[src/rtl/tcache_refill_ctrl.sv]
// Refill engine for the fetch micro-TLB: on a tcache miss it searches the main TLB, reads the
// matching entry and installs it in the tcache, aborting cleanly on TLB writes or INVTLB.
package tcache_refill_pkg;
  typedef struct packed {
    logic [18:0] vppn;
    logic [5:0]  ps;
    logic        g;
    logic [9:0]  asid;
    logic        e;
    logic [19:0] ppn0;
    logic [1:0]  plv0;
    logic [1:0]  mat0;
    logic        d0;
    logic        v0;
    logic [19:0] ppn1;
    logic [1:0]  plv1;
    logic [1:0]  mat1;
    logic        d1;
    logic        v1;
  } tlb_entry_t;
endpackage

module tcache_refill_ctrl
  import tcache_refill_pkg::*;
#(
  parameter int unsigned TLBNUM   = 16,
  parameter int unsigned TLBIDLEN = $clog2(TLBNUM)
) (
  input  logic                clk,
  input  logic                reset,
  input  logic                req_valid,
  output logic                req_ready,
  input  logic [18:0]         req_vppn,
  input  logic                req_va_bit12,
  input  logic [9:0]          req_asid,
  output logic                resp_valid,
  output logic                resp_found,
  output logic                resp_retry,
  output logic [18:0]         tlb_s_vppn,
  output logic                tlb_s_va_bit12,
  output logic [9:0]          tlb_s_asid,
  input  logic                tlb_s_found,
  input  logic [TLBIDLEN-1:0] tlb_s_index,
  output logic [TLBIDLEN-1:0] tlb_r_index,
  input  tlb_entry_t          tlb_r_entry,
  input  logic                tlb_we,
  input  logic                invtlb_valid,
  output logic                refill_valid,
  output tlb_entry_t          refill_data,
  output logic [TLBIDLEN-1:0] refill_index
);

  localparam logic [2:0] IDLE   = 3'd0;
  localparam logic [2:0] SEARCH = 3'd1;
  localparam logic [2:0] READ   = 3'd2;
  localparam logic [2:0] REFILL = 3'd3;
  localparam logic [2:0] DONE   = 3'd4;

  logic [2:0]          state_q, state_d;
  logic [18:0]         vppn_q, vppn_d;
  logic                bit12_q, bit12_d;
  logic [9:0]          asid_q, asid_d;
  logic [TLBIDLEN-1:0] s_index_q, s_index_d;
  tlb_entry_t          entry_q, entry_d;
  logic                found_q, found_d;
  logic                retry_q, retry_d;
  logic                flush;

  // Any main TLB change invalidates both the tcache and whatever we are carrying.
  assign flush = tlb_we | invtlb_valid;

  always_comb begin
    state_d   = state_q;
    vppn_d    = vppn_q;
    bit12_d   = bit12_q;
    asid_d    = asid_q;
    s_index_d = s_index_q;
    entry_d   = entry_q;
    found_d   = found_q;
    retry_d   = retry_q;
    case (state_q)
      IDLE: begin
        if (req_valid && !flush) begin
          vppn_d  = req_vppn;
          bit12_d = req_va_bit12;
          asid_d  = req_asid;
          state_d = SEARCH;
        end
      end
      SEARCH: begin
        if (flush) begin
          found_d = 1'b0;
          retry_d = 1'b1;
          state_d = DONE;
        end else if (!tlb_s_found) begin
          found_d = 1'b0;
          retry_d = 1'b0;
          state_d = DONE;
        end else begin
          s_index_d = tlb_s_index;
          state_d   = READ;
        end
      end
      READ: begin
        if (flush) begin
          found_d = 1'b0;
          retry_d = 1'b1;
          state_d = DONE;
        end else begin
          entry_d = tlb_r_entry;
          state_d = REFILL;
        end
      end
      REFILL: begin
        found_d = !flush;
        retry_d = flush;
        state_d = DONE;
      end
      DONE:    state_d = IDLE;
      default: state_d = IDLE;
    endcase
  end

  always_ff @(posedge clk) begin
    if (reset) begin
      state_q   <= IDLE;
      vppn_q    <= '0;
      bit12_q   <= 1'b0;
      asid_q    <= '0;
      s_index_q <= '0;
      entry_q   <= '0;
      found_q   <= 1'b0;
      retry_q   <= 1'b0;
    end else begin
      state_q   <= state_d;
      vppn_q    <= vppn_d;
      bit12_q   <= bit12_d;
      asid_q    <= asid_d;
      s_index_q <= s_index_d;
      entry_q   <= entry_d;
      found_q   <= found_d;
      retry_q   <= retry_d;
    end
  end

  always_comb begin
    req_ready      = (state_q == IDLE);
    tlb_s_vppn     = (state_q == SEARCH) ? vppn_q  : '0;
    tlb_s_va_bit12 = (state_q == SEARCH) ? bit12_q : 1'b0;
    tlb_s_asid     = (state_q == SEARCH) ? asid_q  : '0;
    tlb_r_index    = (state_q == READ || state_q == REFILL) ? s_index_q : '0;
    // A flush in REFILL suppresses the write; the tcache is clearing itself this cycle.
    refill_valid   = (state_q == REFILL) && !flush;
    refill_data    = refill_valid ? entry_q   : '0;
    refill_index   = refill_valid ? s_index_q : '0;
    resp_valid     = (state_q == DONE);
    resp_found     = resp_valid & found_q;
    resp_retry     = resp_valid & retry_q;
  end

endmodule

[config.mk]
export PLATFORM = asap7
export DESIGN_NAME = tcache_refill_ctrl
export DESIGN_NICKNAME = d
export VERILOG_FILES = /design/src/rtl/tcache_refill_ctrl.sv
export SDC_FILE = /design/constraint.sdc
export NUM_CORES = 1
export LEC_CHECK = 0
export BUFFER_PORTS_ARGS = -buffer_cell BUFx4_ASAP7_75t_R
export CAP_MARGIN = 30
export CORE_MARGIN = 2.5
export CORE_UTILIZATION = 35
export CORNER = TC
export CTS_BUF_LIST = BUFx8_ASAP7_75t_R
export DETAILED_ROUTE_END_ITERATION = 10
export SETUP_SLACK_MARGIN = 30.0
export SLEW_MARGIN = 40
export SYNTH_ARGS = -nofsm -noshare
export SYNTH_HDL_FRONTEND = slang
export SYNTH_SLANG_ARGS = --single-unit
export TNS_END_PERCENT = 5
[constraint.sdc]
# times in ps, capacitances in fF
create_clock -name clk -period 290 [get_ports clk]
set_input_delay 29 -clock clk [delete_from_list [all_inputs] [get_ports clk]]
set_output_delay 29 -clock clk [all_outputs]
set_load 0.5 [all_outputs]
After elaboration in Yosys (flattened, before gate mapping). Cells that the tools add are included.

Bits in registers: 128. Bits of input ports: 129. Word-level logic and storage cells: 61.

Equal/unequal tests: 7. Mux-type cells: 18. Bitwise logic cells: 4. Reduce and logical (&&, ||, !) cells: 10.

Operators by type and width (count): 89-bit 2-to-1 mux (1); 19-bit 2-to-1 mux (1); 3-bit 2-to-1 mux (4); 3-bit one-hot mux with 4 select lines (1); 10-bit 2-to-1 mux (1); 4-bit 2-to-1 mux (2); 3-bit by 2-bit == test with 1-bit output, second input constant (2); 1-bit 2-to-1 mux (6); 1-bit one-hot mux with 3 select lines (2); 3-bit AND reduction (2); 2-bit AND reduction (2); 3-bit by 1-bit == test with 1-bit output, second input constant (1); 3-bit == test, second input constant (1); 3-bit logical NOT (1); 3-bit inequality test, second input constant (1); 3-bit nonzero test (1); 1-bit bitwise AND (2); 1-bit logical AND (2); 2-bit by 1-bit inequality test with 1-bit output, second input constant (1); 2-bit inequality test, second input constant (1); 1-bit logical NOT (1); 1-bit logical OR (1); 1-bit inverter (1); 1-bit bitwise OR (1).

Depth between registers and ports, before layout. Gate-level depths: netlist (run 1).

Word-level depth: 5. Mapped depth: 8. Mapped depth without buffers: 5.

Least setup slack after synthesis (run 1). No wires, ideal clock.

Path type: reg2out. From: register state_q[1]. To: output port refill_data[21] (netlist bit). Arrival: 234.4 ps. Required time: 261.0 ps. Path slack: 26.6 ps. Cell stages (with the launch flop): 8. Buffers on the path: 3. Cells stage by stage: DFFHQNx1 > INVx1 > NAND2x1 > OR4x1 > BUFx2 > BUFx6f > BUFx6f > NOR2x1.

RTL lines: start: declaration (line 59) `logic [2:0] state_q, state_d;`; start signal: assignment (line 135) `state_q <= state_d;`; end: declaration (line 49) `output tlb_entry_t refill_data,`.

==> impl_metrics.py, run 1 <==
metrics = {
    "cts": {
        "tritoncts": "built",
        "clkSinkCount": 128,
        "path_clk_slew_ps": 17,
        "root_buffer": "BUFx8",
        "insertion_delay_ps": 62,
        "htreeDepth": 4,
        "cts_inserted_buffers": 17,
        "clockBufferDepth": 2,
    },
    "layout": {
        "layoutNonFillerInstCount": 968,
        "nets": 974,
        "fillers": 1147,
        "num_antenna_cells": 0,
        "multi_input_area_um2": 40.4,
        "seq_area_um2": 37.3,
        "area_growth_pct": 43.8,
        "finalInstanceArea_um2": 118,
        "drive_gt1_share_pct": 55.2,
    },
    "logic_synthesis": {
        "synth_most_common_cell": "NOR2x1",
        "ys_ff_latch": 128,
        "synth_top_cell_area_share_pct": 45.5,
        "synth-seq-area-share_pct": 45.5,
        "synthDistinctLibCells": 20,
        "syn_area_um2": 82.1,
        "ys.flop_type": "DFFHQNx1",
        "syn_area_per_cell_um2": 0.139,
        "synth_fp_nets": 720,
        "synth.area.top_cells": "DFFHQNx1 45%, OA211x2 18%, NOR2x1 14%, NAND2x1 14%, BUFx3 2.1%",
        "synth_common_cells": "133 x NOR2x1, 128 x DFFHQNx1, 128 x NAND2x1",
        "synth_top_area_cell": "DFFHQNx1",
        "synth_cells": 591,
        "ys_warn_count": 1,
        "synthArstFlopShare_pct": 0,
    },
    "drt": {
        "wl_per_cell_um": 2.56,
        "via_count": 6393,
        "drt-pass1-iter-count": 4,
        "wl_um": 2480,
        "m4_length_um": 476,
        "drtIter0Drc": 193,
        "vias_per_cell": 6.60,
        "drc": 0,
        "wl_m2_um": 845,
        "antenna_left": 0,
        "wl_m3_um": 945,
    },
    "setup_path": {
        "cp_cell_sequence": "INVx2, NAND2x2, OR4x2, BUFx12f, BUFx6f, NOR2x1, BUFx4",
        "critPathSlowestCell": "DFFHQNx1",
        "start_kind": "register",
        "cp-end-kind": "primary output",
        "path_max_fanout": 14,
        "crit_required_ps": 261,
        "cp_slowest_stage_delay_ps": 57,
        "cp.arrival_ps": 292,
        "crit_type": "reg -> out",
    },
    "placement": {
        "portBuffers": 260,
        "dpl-instance-area_um2": 110,
        "place_ws_ps": 6.04,
        "dp_cells": 931,
        "gp_congestion": 0.551,
        "place_hpwl_um": 1960,
    },
    "power_and_ir_drop": {
        "p_per_area_mw_per_mm2": 8940,
        "internal_power_mw": 0.815,
        "p_clk_share_pct": 41.0,
        "switching_share_pct": 22.8,
        "netSwitchingPower_mw": 0.241,
        "p_seq_share_pct": 51.2,
        "power_frac_comb_pct": 7.9,
        "peakVddDrop_mv": 3.24,
        "p_leak_nw": 135,
    },
    "timing": {
        "holdWs_ps": 4.48,
        "fin_setup_tns_ps": -3241,
        "timing.fmax_mhz": 3120,
        "skew_ps": 3.97,
        "finalSetupViolations": 140,
        "period_share_pct": 111,
        "period_needed_ps": 321,
        "rsz0062_at_grt": "true",
        "worstMarginPinSlew_ps": 119,
        "slew_headroom_pct": 62.8,
        "setup_ws_ps": -30.7,
        "maxSlewViolCount": 0,
        "finalHoldViolations": 0,
    },
    "die": {
        "die-area_um2": 413,
        "pin_count": 261,
        "rows": 55,
        "core_area_um2": 226,
        "start_util_pct": 36.3,
        "die_x_um": 20.3,
        "die_y_um": 20.3,
    },
    "global_routing": {
        "track_usage_pct": 7.11,
        "grt_pass1_wl_um": 3640,
        "grt-ovfl-total": 0,
        "grt_pass1_vias": 6194,
        "grt_start_max_net_pins": 93,
    },
    "hold_path": {
        "min_path_type": "in -> reg",
    },
    "run_status": {
        "violations": "setup timing",
        "outcome": "finished with violations",
    },
    "job": {
        "maxCapViolations": 0,
    },
}
sequential cells by signal (all words and copies together), names as in the netlist:
register,count
retry_q,1
entry_q,89
state_q,3
vppn_q,19
bit12_q,1
found_q,1
s_index_q,4
asid_q,10
layer usage:
| metal | vias up | part of all wire (%) | GRT usage, % |
|---|---|---|---|
| M1 | 2497 | - | - |
| M2 | 3338 | 34 | 13.6 |
| M7 | - | 0 | 0 |
| M6 | 0 | 0 | 0 |
| M3 | 429 | 38 | 11.3 |
| M4 | 127 | 19 | 7.17 |
| M5 | 2 | 8.5 | 3.70 |
power groups by stage:
stage                     Clock (mW)  Combinational [mW]  Sequential [mW]
after floorplan                    0              0.0297            0.557
after global placement             0              0.0798            0.557
after detailed placement           0              0.0805            0.557
after CTS                      0.440              0.0812            0.540
after global routing           0.456              0.0865            0.540
final                          0.432              0.0829            0.540
worst paths after layout:
| path | start | end | slack, ps | depth (start not counted) |
|---|---|---|---|---|
| max | state_q[1]$_SDFFE_PP0P_ | refill_data[74] | -31 | 7 |
| min | req_vppn[4] | vppn_q[4]$_SDFFE_PP0P_ | 4 | 2 |
| max reg2reg | state_q[2]$_SDFFE_PP0P_ | entry_q[23]$_SDFFE_PP0P_ | -11 | 6 |
| min reg2reg | found_q$_SDFFE_PP0P_ | found_q$_SDFFE_PP0P_ | 75 | 2 |
cells by family after synthesis:
kind of cell           count (synthesis)  synth area share [%]
buffers and inverters                 63                  6.96
AO/OA/AOI/OAI                        131                  18.6
AND/OR/NAND/NOR                      269                  29.0
flip-flops                           128                  45.5
what timing repair did:
item / in CTS / in global routing
hold buffers: 1 / 0
gates resized for setup: 35 / 11
setup buffers: 3 / 0
endpoints found under the hold margin: 2 / 0
setup endpoints to repair: 217 / 226
pin swaps: 17 / 6
worst max-delay path: cells and delay by family (launching register included):
family        cells  cell delay [ps]
buf+inv           4               93
simple gates      3               73
flops             1               57
cell usage in the layout (no fill, tap or decap), types with 2 or more instances in the layout:
cell,count
INVx3,3
NAND2x2,20
DFFHQNx1,127
AOI21x1,2
INVx2,9
AO21x1,3
OR5x1,2
BUFx8,18
BUFx12f,13
OA211x2,124
BUFx3,8
INVx4,2
BUFx4,259
INVx1,6
NOR2x1,132
BUFx6f,6
NAND2x1,108
BUFx24,2
through the flow:
step                utilization, %  total power, mW
floorplan                        -            0.586
global placement              48.7            0.637
detailed placement            48.7            0.638
CTS                           51.7             1.06
global route                  52.2             1.08
finish                        52.2             1.06
layout make-up:
class                      instances  share of cell area [%]
tap                              110                    2.72
sequential                       128                    31.6
timing repair buffer             291                    27.7
inverter                           7                   0.309
clock inverter                    14                   0.778
multi-input combinational        400                    34.2
clock buffer                      18                    2.67
No activity file was read; power rests on OpenSTA's default activity.
==> inputs of run 2 (changes only) <==
--- a/config.mk
+++ b/config.mk
@@ -12,7 +12,7 @@
 export CORNER = TC
 export CTS_BUF_LIST = BUFx8_ASAP7_75t_R
 export DETAILED_ROUTE_END_ITERATION = 10
-export SETUP_SLACK_MARGIN = 30.0
+export SETUP_SLACK_MARGIN = 15.0
 export SLEW_MARGIN = 40
 export SYNTH_ARGS = -nofsm -noshare
 export SYNTH_HDL_FRONTEND = slang
==> run 2 against run 1 <==
The run still ends with setup timing unresolved. Critical path type unchanged. Non-clock buffer count grew 8. First-iteration DRC count shrank 15%. Utilization grew 0.39 points. Combinational power shrank 2%. Flip-flop and latch count is the same. Clock power grew 2%.
==> impl_metrics.py, run 2 (synthesis gave the netlist of run 1 again) <==
metrics = {
    "run_status": {
        "outcome": "finished with violations",
        "violations": "setup timing",
    },
    "setup_path": {
        "reg2reg_to": "entry_q[21]$_SDFFE_PP0P_",
        "timing.rr.start": "state_q[1]$_SDFFE_PP0P_",
        "crit_required_ps": 261,
        "cp_slowest_stage_delay_ps": 54,
        "path_max_fanout": 9,
        "cp.arrival_ps": 298,
        "r2r_slack_ps": 16,
        "r2r.worst_path.cells": 7,
        "start_kind": "register",
        "critPathSlowestCell": "DFFHQNx1",
        "cp-end-kind": "primary output",
        "crit_type": "reg -> out",
        "cp_cell_sequence": "INVx1, NAND2x1, OR4x2, BUFx6f, BUFx12f, NOR2x1, BUFx4",
    },
    "layout": {
        "layout_common_cells": "250 x BUFx4, 128 x DFFHQNx1, 124 x OA211x2",
        "area_growth_pct": 44.9,
        "final_common_cell": "BUFx4",
        "layoutNonFillerInstCount": 976,
        "num_antenna_cells": 0,
        "reg_top3": "entry_q x89, vppn_q x19, asid_q x10",
        "fillers": 1084,
        "largest_reg_flops": 89,
        "top_register": "entry_q",
        "nets": 982,
        "drive_gt1_share_pct": 55.1,
    },
    "hold_path": {
        "worstHoldStart": "reset",
        "min_path_type": "in -> reg",
        "hold_depth": 3,
        "holdPathEnd": "state_q[0]$_SDFFE_PP0P_",
    },
    "drt": {
        "via_count": 6419,
        "wl_um": 2520,
        "vias_per_cell": 6.58,
        "drtIter0Drc": 164,
        "drt-pass1-iter-count": 4,
        "drc": 0,
        "antenna_left": 0,
        "wl_per_cell_um": 2.58,
    },
    "die": {
        "pin_count": 261,
        "core_area_um2": 226,
        "die_y_um": 20.3,
        "start_util_pct": 36.3,
        "die-area_um2": 413,
        "die_x_um": 20.3,
        "rows": 55,
    },
    "timing": {
        "timing.fmax_mhz": 3060,
        "maxSlewViolCount": 0,
        "skew_ps": 4.44,
        "finalHoldViolations": 0,
        "period_needed_ps": 327,
        "finalSetupViolations": 124,
        "period_share_pct": 113,
        "worstMarginPinSlew_ps": 148,
        "rsz0062_at_grt": "true",
        "slew_headroom_pct": 53.7,
        "setup_ws_ps": -37.0,
    },
    "global_routing": {
        "grt_pass1_wl_um": 3650,
        "grt_pass1_vias": 6158,
        "grt_start_max_net_pins": 63,
        "grt-ovfl-total": 0,
        "track_usage_pct": 7.15,
    },
    "power_and_ir_drop": {
        "peakVddDrop_mv": 3.22,
        "p_per_area_mw_per_mm2": 8920,
        "p_total_mw": 1.06,
        "p_leak_nw": 138,
    },
    "job": {
        "maxCapViolations": 0,
    },
    "cts": {
        "clockBufferDepth": 2,
        "tritoncts": "built",
        "root_buffer": "BUFx8",
        "path_clk_slew_ps": 17,
        "clkSinkCount": 128,
        "htreeDepth": 4,
        "insertion_delay_ps": 63,
        "cts_inserted_buffers": 17,
    },
    "placement": {
        "dp_cells": 933,
        "gp_congestion": 0.537,
        "portBuffers": 260,
        "place_hpwl_um": 1970,
    },
}
## run 2: critical path, delay by kind of cell (launching register included)
| kind | cells | cell delay (ps) |
|---|---|---|
| and+or+nand+nor | 3 | 78 |
| buffers and inverters | 4 | 96 |
| DFF | 1 | 54 |
## run 2: report_power, final
part | internal (mW) | switching [mW]
Clock | 0.220 | 0.220
Combinational | 0.0552 | 0.0262
Sequential | 0.533 | 0.00622
Total | 0.809 | 0.252
## run 2: through the flow
step | instance area [um2] | setup WS [ps] | TNS (ps) | hold WS, ps | util [%]
finish | 119 | -37.0 | -3351 | 2.91 | 52.6
global route | 119 | -49.4 | -4742 | 0.133 | 52.6
CTS | 116 | -34.7 | -3081 | 0.945 | 51.1
detailed placement | 110 | 14.1 | 0 | 54.5 | 48.6
global placement | 110 | 17.7 | 0 | 54.5 | 48.6
floorplan | 82.1 | 26.6 | 0 | 23.7 | -
## run 2: per-layer routing
metal	wire, um	global-route usage, %	vias to the layer above
M7	0	0	-
M4	444	6.50	133
M2	904	14.2	3344
M5	206	3.85	0
M6	0	0	0
M1	-	-	2513
M3	963	11.3	429
## run 2: worst max-delay path by stage
stage                            start         endpoint  cells after the start
2_1_floorplan  state_q[1]$_SDFFE_PP0P_  refill_data[21]                      7
3_3_place_gp   state_q[1]$_SDFFE_PP0P_     refill_valid                      6
3_5_place_dp   state_q[1]$_SDFFE_PP0P_     refill_valid                      6
4_1_cts        state_q[1]$_SDFFE_PP0P_   refill_data[6]                      7
5_1_grt        state_q[1]$_SDFFE_PP0P_  refill_data[54]                      7
6_report       state_q[1]$_SDFFE_PP0P_  refill_data[54]                      7
## run 2: area by class of cell
type	instances	area [um2]	share of cell area, %
Inverter	7	0.321	0.270
Sequential cell	128	37.3	31.4
Multi-Input combinational cell	400	40.2	33.8
Timing Repair Buffer	299	33.7	28.4
Tap cell	110	3.21	2.70
Clock inverter	15	1.18	0.993
Clock buffer	17	2.97	2.50
## run 2: repair_timing
item	CTS	global route
hold endpoints to repair	2	1
gates cloned	2	1
setup buffers	3	3
setup endpoints to repair	124	130
hold buffers	1	1
pin swaps	1	11
gates resized for setup	17	58
==> inputs of run 3 (changes only) <==
==> constraint.sdc (replaced) <==
# times in ps, capacitances in fF
create_clock -name clk -period 290 [get_ports clk]
set_input_delay 29 -clock clk [delete_from_list [all_inputs] [get_ports clk]]
set_output_delay 29 -clock clk [all_outputs]
set_load 5 [all_outputs]
==> run 3 against run 2 <==
The flow still finishes with violations (setup timing). Sequential power about the same. Combinational power up 7.6%. Clock power up 5.5%.
==> impl_metrics.py, run 3 (synthesis gave the netlist of run 1 again) <==
metrics = {
    "run_status": {
        "outcome": "finished with violations",
        "violations": "setup timing",
    },
    "drt": {
        "drtIter0Drc": 255,
        "vias_per_cell": 6.57,
        "drc": 0,
        "wl_per_cell_um": 2.55,
        "antenna_left": 0,
        "via_count": 6521,
        "drt-pass1-iter-count": 4,
        "wl_um": 2530,
    },
    "power_and_ir_drop": {
        "p_per_area_mw_per_mm2": 9060,
        "p_leak_nw": 140,
        "p_total_mw": 1.09,
        "peakVddDrop_mv": 3.15,
    },
    "setup_path": {
        "r2r_slack_ps": 17,
        "start_kind": "register",
        "path_max_fanout": 11,
        "r2r.worst_path.cells": 7,
        "timing.rr.start": "state_q[2]$_SDFFE_PP0P_",
        "crit_type": "reg -> out",
        "crit_required_ps": 261,
        "reg2reg_to": "entry_q[65]$_SDFFE_PP0P_",
        "cp-end-kind": "primary output",
        "cp.arrival_ps": 301,
    },
    "cts": {
        "htreeDepth": 4,
        "clockBufferDepth": 2,
        "cts_inserted_buffers": 17,
        "tritoncts": "built",
        "root_buffer": "BUFx8",
        "clkSinkCount": 128,
        "path_clk_slew_ps": 17,
        "insertion_delay_ps": 62,
    },
    "timing": {
        "slew_headroom_pct": 56.8,
        "worstMarginPinSlew_ps": 138,
        "period_needed_ps": 330,
        "finalHoldViolations": 0,
        "timing.fmax_mhz": 3030,
        "skew_ps": 3.53,
        "rsz0062_at_grt": "true",
        "setup_ws_ps": -39.5,
        "maxSlewViolCount": 0,
        "fin_setup_tns_ps": -3076,
        "finalSetupViolations": 120,
        "period_share_pct": 114,
    },
    "layout": {
        "drive_gt1_share_pct": 55.0,
        "layout_common_cells": "183 x BUFx4, 128 x DFFHQNx1, 127 x NAND2x1",
        "reg_top3": "entry_q x89, vppn_q x19, asid_q x10",
        "largest_reg_flops": 89,
        "finalInstanceArea_um2": 120,
        "nets": 998,
        "top_register": "entry_q",
        "final_common_cell": "BUFx4",
        "num_antenna_cells": 0,
        "fillers": 1124,
        "area_growth_pct": 46.8,
    },
    "global_routing": {
        "grt-ovfl-total": 0,
        "grt_start_max_net_pins": 77,
        "grt_pass1_wl_um": 3730,
        "track_usage_pct": 7.29,
        "grt_pass1_vias": 6172,
    },
    "hold_path": {
        "hold_depth": 2,
        "min_path_type": "in -> reg",
        "holdPathEnd": "entry_q[73]$_SDFFE_PP0P_",
        "worstHoldStart": "tlb_r_entry[73]",
    },
    "die": {
        "rows": 55,
        "pin_count": 261,
        "die-area_um2": 413,
        "die_x_um": 20.3,
        "core_area_um2": 226,
        "die_y_um": 20.3,
        "start_util_pct": 36.3,
    },
    "placement": {
        "dpl-instance-area_um2": 110,
        "gp_congestion": 0.535,
        "place_hpwl_um": 1970,
        "portBuffers": 260,
    },
    "job": {
        "maxCapViolations": 0,
    },
}
## run 3: cell count changes in the layout (fill, tap and decap cells not counted), moves of 2 or more
| cell | before | now |
|---|---|---|
| NAND2x1 | 119 | 127 |
| INVx2 | 3 | 5 |
| BUFx6f | 18 | 55 |
| BUFx2 | 2 | 20 |
| INVx3 | 5 | 1 |
| BUFx3 | 11 | 15 |
| BUFx4f | 1 | 34 |
| BUFx12f | 14 | 6 |
| NAND2x2 | 9 | 1 |
| INVx1 | 8 | 6 |
| BUFx4 | 250 | 183 |
## run 3: layout make-up
cell class | count | area, um2 | area share, %
flip-flops and latches | 128 | 37.3 | 31.0
clock inverters | 13 | 1.09 | 0.908
inverters | 7 | 0.350 | 0.290
well taps | 110 | 3.21 | 2.66
repair buffers | 315 | 35.5 | 29.5
multi-input cells | 400 | 39.6 | 32.9
clock buffers | 19 | 3.32 | 2.76
## run 3: through the flow
step	std cells	worst slack [ps]	hold slack, ps	utilization [%]
finish	992	-39.5	4.58	53.3
global route	992	-51.5	0.00277	53.3
CTS	972	-41.4	1.57	51.9
detailed placement	932	14.2	56.1	48.5
floorplan	591	8.21	23.7	-
global placement	932	20.0	55.0	48.5
## run 3: timing repair
| action | 4_1_cts | 5_1_grt |
|---|---|---|
| setup buffers | 5 | 1 |
| endpoints found under the setup margin | 124 | 196 |
| endpoints found under the hold margin | 2 | 19 |
| cloned | 2 | 0 |
| resized for setup | 106 | 48 |
| pin swaps | 2 | 3 |
| hold buffers | 1 | 19 |
## run 3: report_power, final
part,leakage [nW],switching (mW),internal (mW)
logic,106,0.0291,0.0585
registers,28.1,0.00622,0.533
clock network,5.79,0.222,0.242
## run 3: worst max-delay path by stage
stage                                       start         endpoint  cells after the start
after floorplan           state_q[1]$_SDFFE_PP0P_  refill_data[21]                      7
after global placement    state_q[1]$_SDFFE_PP0P_     refill_valid                      7
after detailed placement  state_q[2]$_SDFFE_PP0P_     refill_valid                      6
after CTS                 state_q[1]$_SDFFE_PP0P_  refill_data[70]                      7
after global routing      state_q[1]$_SDFFE_PP0P_  refill_data[29]                      7
final                     state_q[1]$_SDFFE_PP0P_  refill_data[42]                      7
## run 3: metal layers
metal | up-vias | GRT usage [%] | routed length, um
M3 | 478 | 11.6 | 973
M2 | 3352 | 14.5 | 894
M7 | - | 0 | 0
M5 | 2 | 3.81 | 207
M4 | 144 | 6.64 | 457
M6 | 0 | 0 | 0
M1 | 2545 | - | -
## run 3: critical path, cell delays in order, from the launching register on
cell and delay (ps):
DFFHQNx1 57, INVx2 15, NAND2x1 12, OR4x1 48
BUFx6f 28, BUFx6f 26, NOR2x1 15, BUFx4 31
